## src/rtl/fetch_unit.sv

```systemverilog
// RV32I instruction fetch stage: owns the PC, keeps a single word fetch in flight
// and presents each fetched word with its PC to decode through a one-entry register.
module fetch_unit #(
    parameter logic [31:0] RESET_PC = 32'h0000_0000
) (
    input  logic        clk,
    input  logic        reset,
    output logic        ireq_valid,
    input  logic        ireq_ready,
    output logic [31:0] iaddr,
    input  logic        irsp_valid,
    input  logic [31:0] irsp_data,
    output logic        instr_valid,
    input  logic        instr_ready,
    output logic [31:0] idata,
    output logic [31:0] instr_pc,
    input  logic        redirect_valid,
    input  logic [31:0] redirect_pc,
    output logic        fetch_misaligned
);

    typedef enum logic [2:0] {
        IDLE,
        REQ,
        WAIT,
        HOLD,
        ERR
    } state_t;

    state_t      state_q, state_d;
    logic [31:0] pc_q, pc_d;
    logic [31:0] req_pc_q, req_pc_d;
    logic        kill_q, kill_d;
    logic        instr_valid_q, instr_valid_d;
    logic [31:0] idata_q, idata_d;
    logic [31:0] instr_pc_q, instr_pc_d;
    logic        misaligned_q, misaligned_d;

    logic        req_fire;
    logic        outstanding;

    assign ireq_valid       = (state_q == REQ) && !kill_q;
    assign iaddr            = pc_q;
    assign instr_valid      = instr_valid_q;
    assign idata            = idata_q;
    assign instr_pc         = instr_pc_q;
    assign fetch_misaligned = misaligned_q;

    always_comb begin
        state_d       = state_q;
        pc_d          = pc_q;
        req_pc_d      = req_pc_q;
        kill_d        = kill_q;
        instr_valid_d = instr_valid_q;
        idata_d       = idata_q;
        instr_pc_d    = instr_pc_q;
        misaligned_d  = misaligned_q;

        req_fire = ireq_valid && ireq_ready;
        // A request is still in flight after this edge unless its response is consumed now.
        outstanding = req_fire
                   || (((state_q == WAIT) || ((state_q == ERR) && kill_q)) && !irsp_valid);

        if (redirect_valid) begin
            pc_d          = redirect_pc;
            instr_valid_d = 1'b0;
            kill_d        = outstanding;
            if (redirect_pc[1:0] != 2'b00) begin
                misaligned_d = 1'b1;
                state_d      = ERR;
            end else begin
                misaligned_d = 1'b0;
                state_d      = outstanding ? WAIT : REQ;
            end
        end else begin
            case (state_q)
                IDLE: state_d = REQ;
                REQ: begin
                    if (req_fire) begin
                        req_pc_d = pc_q;
                        pc_d     = pc_q + 32'd4;
                        state_d  = WAIT;
                    end
                end
                WAIT: begin
                    if (irsp_valid) begin
                        if (kill_q) begin
                            kill_d  = 1'b0;
                            state_d = REQ;
                        end else begin
                            idata_d       = irsp_data;
                            instr_pc_d    = req_pc_q;
                            instr_valid_d = 1'b1;
                            state_d       = HOLD;
                        end
                    end
                end
                HOLD: begin
                    if (instr_valid_q && instr_ready) begin
                        instr_valid_d = 1'b0;
                        state_d       = REQ;
                    end
                end
                ERR: begin
                    if (kill_q && irsp_valid) begin
                        kill_d = 1'b0;
                    end
                end
                default: state_d = IDLE;
            endcase
        end
    end

    always_ff @(posedge clk or negedge reset) begin
        if (!reset) begin
            state_q       <= IDLE;
            pc_q          <= RESET_PC;
            req_pc_q      <= 32'h0000_0000;
            kill_q        <= 1'b0;
            instr_valid_q <= 1'b0;
            idata_q       <= 32'h0000_0013;
            instr_pc_q    <= 32'h0000_0000;
            misaligned_q  <= 1'b0;
        end else begin
            state_q       <= state_d;
            pc_q          <= pc_d;
            req_pc_q      <= req_pc_d;
            kill_q        <= kill_d;
            instr_valid_q <= instr_valid_d;
            idata_q       <= idata_d;
            instr_pc_q    <= instr_pc_d;
            misaligned_q  <= misaligned_d;
        end
    end

endmodule

```

## config.mk

```make
export PLATFORM = asap7
export DESIGN_NAME = fetch_unit
export DESIGN_NICKNAME = d
export VERILOG_FILES = /design/src/rtl/fetch_unit.sv
export SDC_FILE = /design/constraint.sdc
export NUM_CORES = 1
export LEC_CHECK = 0
export BUFFER_PORTS_ARGS = -buffer_cell BUFx4_ASAP7_75t_R
export CORE_MARGIN = 1.2
export CORE_UTILIZATION = 52
export CORNER = TC
export CTS_BUF_LIST = BUFx4_ASAP7_75t_R BUFx8_ASAP7_75t_R BUFx16f_ASAP7_75t_R
export CTS_CLUSTER_SIZE = 20
export DETAILED_ROUTE_END_ITERATION = 10
export MAX_ROUTING_LAYER = M5
export PLACE_DENSITY = 0.78
export SYNTH_ARGS = -nofsm -noshare
export SYNTH_HDL_FRONTEND = slang
export SYNTH_SLANG_ARGS = --single-unit
export TNS_END_PERCENT = 50
```

## constraint.sdc

```tcl
# times in ps, capacitances in fF
create_clock -name clk -period 330 [get_ports clk]
set_input_delay 16.5 -clock clk [delete_from_list [all_inputs] [get_ports clk]]
set_output_delay 16.5 -clock clk [all_outputs]
set_load 5 [all_outputs]
```

==> impl_metrics.py <==
metrics = {
    "run_status": {
        "status": "finished, final reports clean",
    },
    "detailed_routing": {
        "vias": 8086,
        "post-route-drc-count": 0,
        "detail-route-antenna-nets": 0,
        "totalWireLength_um": 2470,
        "dr.first_iter.drc_count": 174,
        "dr.pass1.iters": 4,
        "viasPerCell": 6.32,
        "m3WireLength_um": 1250,
        "wl_per_cell_um": 1.93,
        "wl_m2_um": 774,
        "wl_m4_um": 288,
    },
    "global_routing": {
        "grt_usage": 0.156,
        "grt_pass1_wl_um": 3810,
        "grt-ovfl-total": 0,
        "grt_pass1_vias": 7676,
        "grt_max_degree": 72,
    },
    "placement": {
        "gp_congestion": 0.618,
        "dp_hpwl_um": 1580,
        "io_buffers": 168,
        "dpl.cell_count": 1025,
    },
    "synth": {
        "synth_flop_cell": "DFFASRHQNx1",
        "synth_cell_types": 32,
        "syn_inst": 641,
        "yosysTopAreaCell": "DFFASRHQNx1",
        "seq_area_frac_synth": 0.536,
        "async_flop_share": 1.00,
        "yosys_warnings": 1,
        "ys_seq_elements": 134,
        "synth_area_leaders": "DFFASRHQNx1 (54%), OA21x2 (7.2%), NAND2x1 (6.2%)",
        "synth_top_area_share": 0.536,
        "avgSynthCellArea_sq_um": 0.148,
        "syn-cell-area_sq_um": 94.8,
    },
    "worst_setup_path": {
        "crit_buf_inv": 0,
        "crit_family": "simple AND/OR/NAND/NOR gates",
        "arrival_ps": 404,
        "cp_slowest_cell": "DFFASRHQNx1",
        "crit_chain": "OR5x2 -> OR4x2 -> OR5x1 -> XNOR2x1 -> AO21x1",
        "crit_path_max_incr_delay_ps": 71,
        "path_class": "reg2reg",
        "cp_max_fo": 8,
        "crit_required_ps": 414,
        "critPathLaunchType": "flop",
        "worstSetupEndpointType": "flop",
    },
    "cts": {
        "cts.clk_slew.worst_paths_ps": 14,
        "numCtsBuffers": 17,
        "cts_root_buf": "BUFx4",
        "insertion_delay_ps": 105,
        "htreeDepth": 4,
        "cts_tree": "done",
        "clockBufferDepth": 2,
        "clock-sinks": 134,
    },
    "die": {
        "io_pins": 169,
        "core_area_sq_um": 178,
        "start_util": 0.533,
        "fp.dieW_um": 15.9,
        "num_rows": 49,
        "fp.dieH_um": 15.9,
        "dieArea_sq_um": 253,
    },
    "finish": {
        "instances_no_fill": 1280,
        "fin_nets": 1239,
        "drive_above_1_share": 0.505,
        "diodes": 0,
        "syn_to_final_growth_pct": 51.1,
    },
    "sta": {
        "setup_tns_ps": 0,
        "fin_skew_ps": 6.15,
        "final_max_slew_viol_count": 0,
        "min_period_ps": 320,
        "period_share": 0.971,
        "tightest_slew_ps": 152,
        "fmax_mhz": 3120,
        "grt_setup_unrepaired": "false",
        "setup_viol": 0,
        "relSlewSlack": 0.526,
        "timing.final.hold_violations": 0,
    },
    "job": {
        "maxCapViolCount": 0,
    },
    "power": {
        "p_leak_nw": 116,
        "power_density_mw_per_mm2": 14900,
        "vdd_drop_max_uv": 5740,
    },
    "worst_hold_path": {
        "hold_path_class": "in2reg",
    },
}
## cell families (layout without fill, tap and decap cells)
logic type,after synthesis,in the layout,share of synthesized area
compound gates,152,152,0.162
xor+xnor,23,23,0.0406
buf+inv,139,546,0.0757
flops,134,134,0.536
other cells,1,134,0.000462
simple gates,192,193,0.185
## flip-flops by register name (all words and copies together) (netlist names)
signal and cells:
iaddr 32, instr_valid 1, req_pc_q 32, idata 32
kill_q 1, instr_pc 32, fetch_misaligned 1, state_q 3
## layout by cell type (no fill, tap or decap), types with 2 or more instances in the layout
cell,count
AND2x2,60
AND3x1,2
AND5x1,2
AO21x1,59
AO21x2,4
AO221x1,6
AOI21x1,5
BUFx16f,16
BUFx2,218
BUFx3,14
BUFx4,173
BUFx6f,7
BUFx8,4
DFFASRHQNx1,134
INVx1,105
INVx2,4
INVx3,3
NAND2x1,67
NOR2x1,8
OA211x2,4
OA21x2,67
OAI21x1,3
OR2x2,4
OR3x1,18
OR4x1,22
OR5x1,7
TIEHIx1,134
XNOR2x1,11
XNOR2x2,12
## worst paths after layout
path                                               from                      end  slack, ps  cells past startpoint
worst max-delay path               iaddr[4]$_DFFE_PN0P_    iaddr[20]$_DFFE_PN0P_         10                      5
worst min-delay path                    redirect_pc[25]    iaddr[25]$_DFFE_PN0P_          4                      6
worst max register to register     iaddr[4]$_DFFE_PN0P_    iaddr[20]$_DFFE_PN0P_         10                      5
worst min register to register  req_pc_q[3]$_DFFE_PN0P_  req_pc_q[3]$_DFFE_PN0P_         61                      1
max in group asynchronous                         reset     idata[1]$_DFFE_PN1P_        234                      6
min in group asynchronous                         reset    idata[22]$_DFFE_PN0P_          7                      6
## cell usage after synthesis, types with 2 or more instances
library cell	count
OR5x1	7
OR2x2	4
AND5x1	2
DFFASRHQNx1	134
AOI21x1	5
OA21x2	67
INVx1	105
XNOR2x2	12
AO21x2	4
XNOR2x1	11
OR4x1	21
OR3x1	18
AND3x1	2
AND2x2	60
AO21x1	59
BUFx3	3
BUFx2	29
AO221x1	6
NOR2x1	8
NAND2x1	67
OAI21x1	3
OA211x2	4
## power by group
group | switching, W | total [W] | internal [W]
clock network | 0.000214 | 0.000616 | 0.000402
logic | 0.000406 | 0.000797 | 0.000392
registers | 0.0000901 | 0.000717 | 0.000627
## layer usage
metal,global-route usage,vias up,part of all wire
M1,-,2967,-
M2,0.253,4294,0.31
M3,0.250,673,0.50
M4,0.0322,152,0.12
M5,0.0508,0,0.066
M6,-,0,0
M7,-,-,0
## tightest hold or removal path: cells and delay by family
kind                   cells  cell delay, ps
buffers and inverters      4              73
and+or+nand+nor            1              17
AOI/OAI and AO/OA          1              17
## layout make-up
class	count	area, sq um
tie	134	5.86
fill	713	34.7
clock buffer	24	6.17
clock inverter	8	0.583
inverter	106	4.65
timing repair buffer	408	35.5
multi-input combinational	368	36.8
tap	98	2.86
sequential	134	50.8
## stage by stage
step	power, W	setup slack [ps]	cell area, sq um	hold slack, ps	util
after CTS	0.00213	0.777	142	-10.2	0.801
after detailed placement	0.00147	5.00	120	49.4	0.675
after global placement	0.00146	11.0	120	49.2	0.675
final	0.00213	9.72	143	4.22	0.805
after global routing	0.00219	6.46	143	2.37	0.805
after floorplan	0.00122	20.5	101	-10.2	-
## what timing repair did
action / CTS / global route
setup buffers: 1 / 2
endpoints found under the hold margin: 141 / 7
cloned: 0 / 1
setup endpoints to repair: 1 / 9
pin swaps: 0 / 2
hold buffers: 212 / 7
Note: power is estimated with default switching activity, not from simulation.
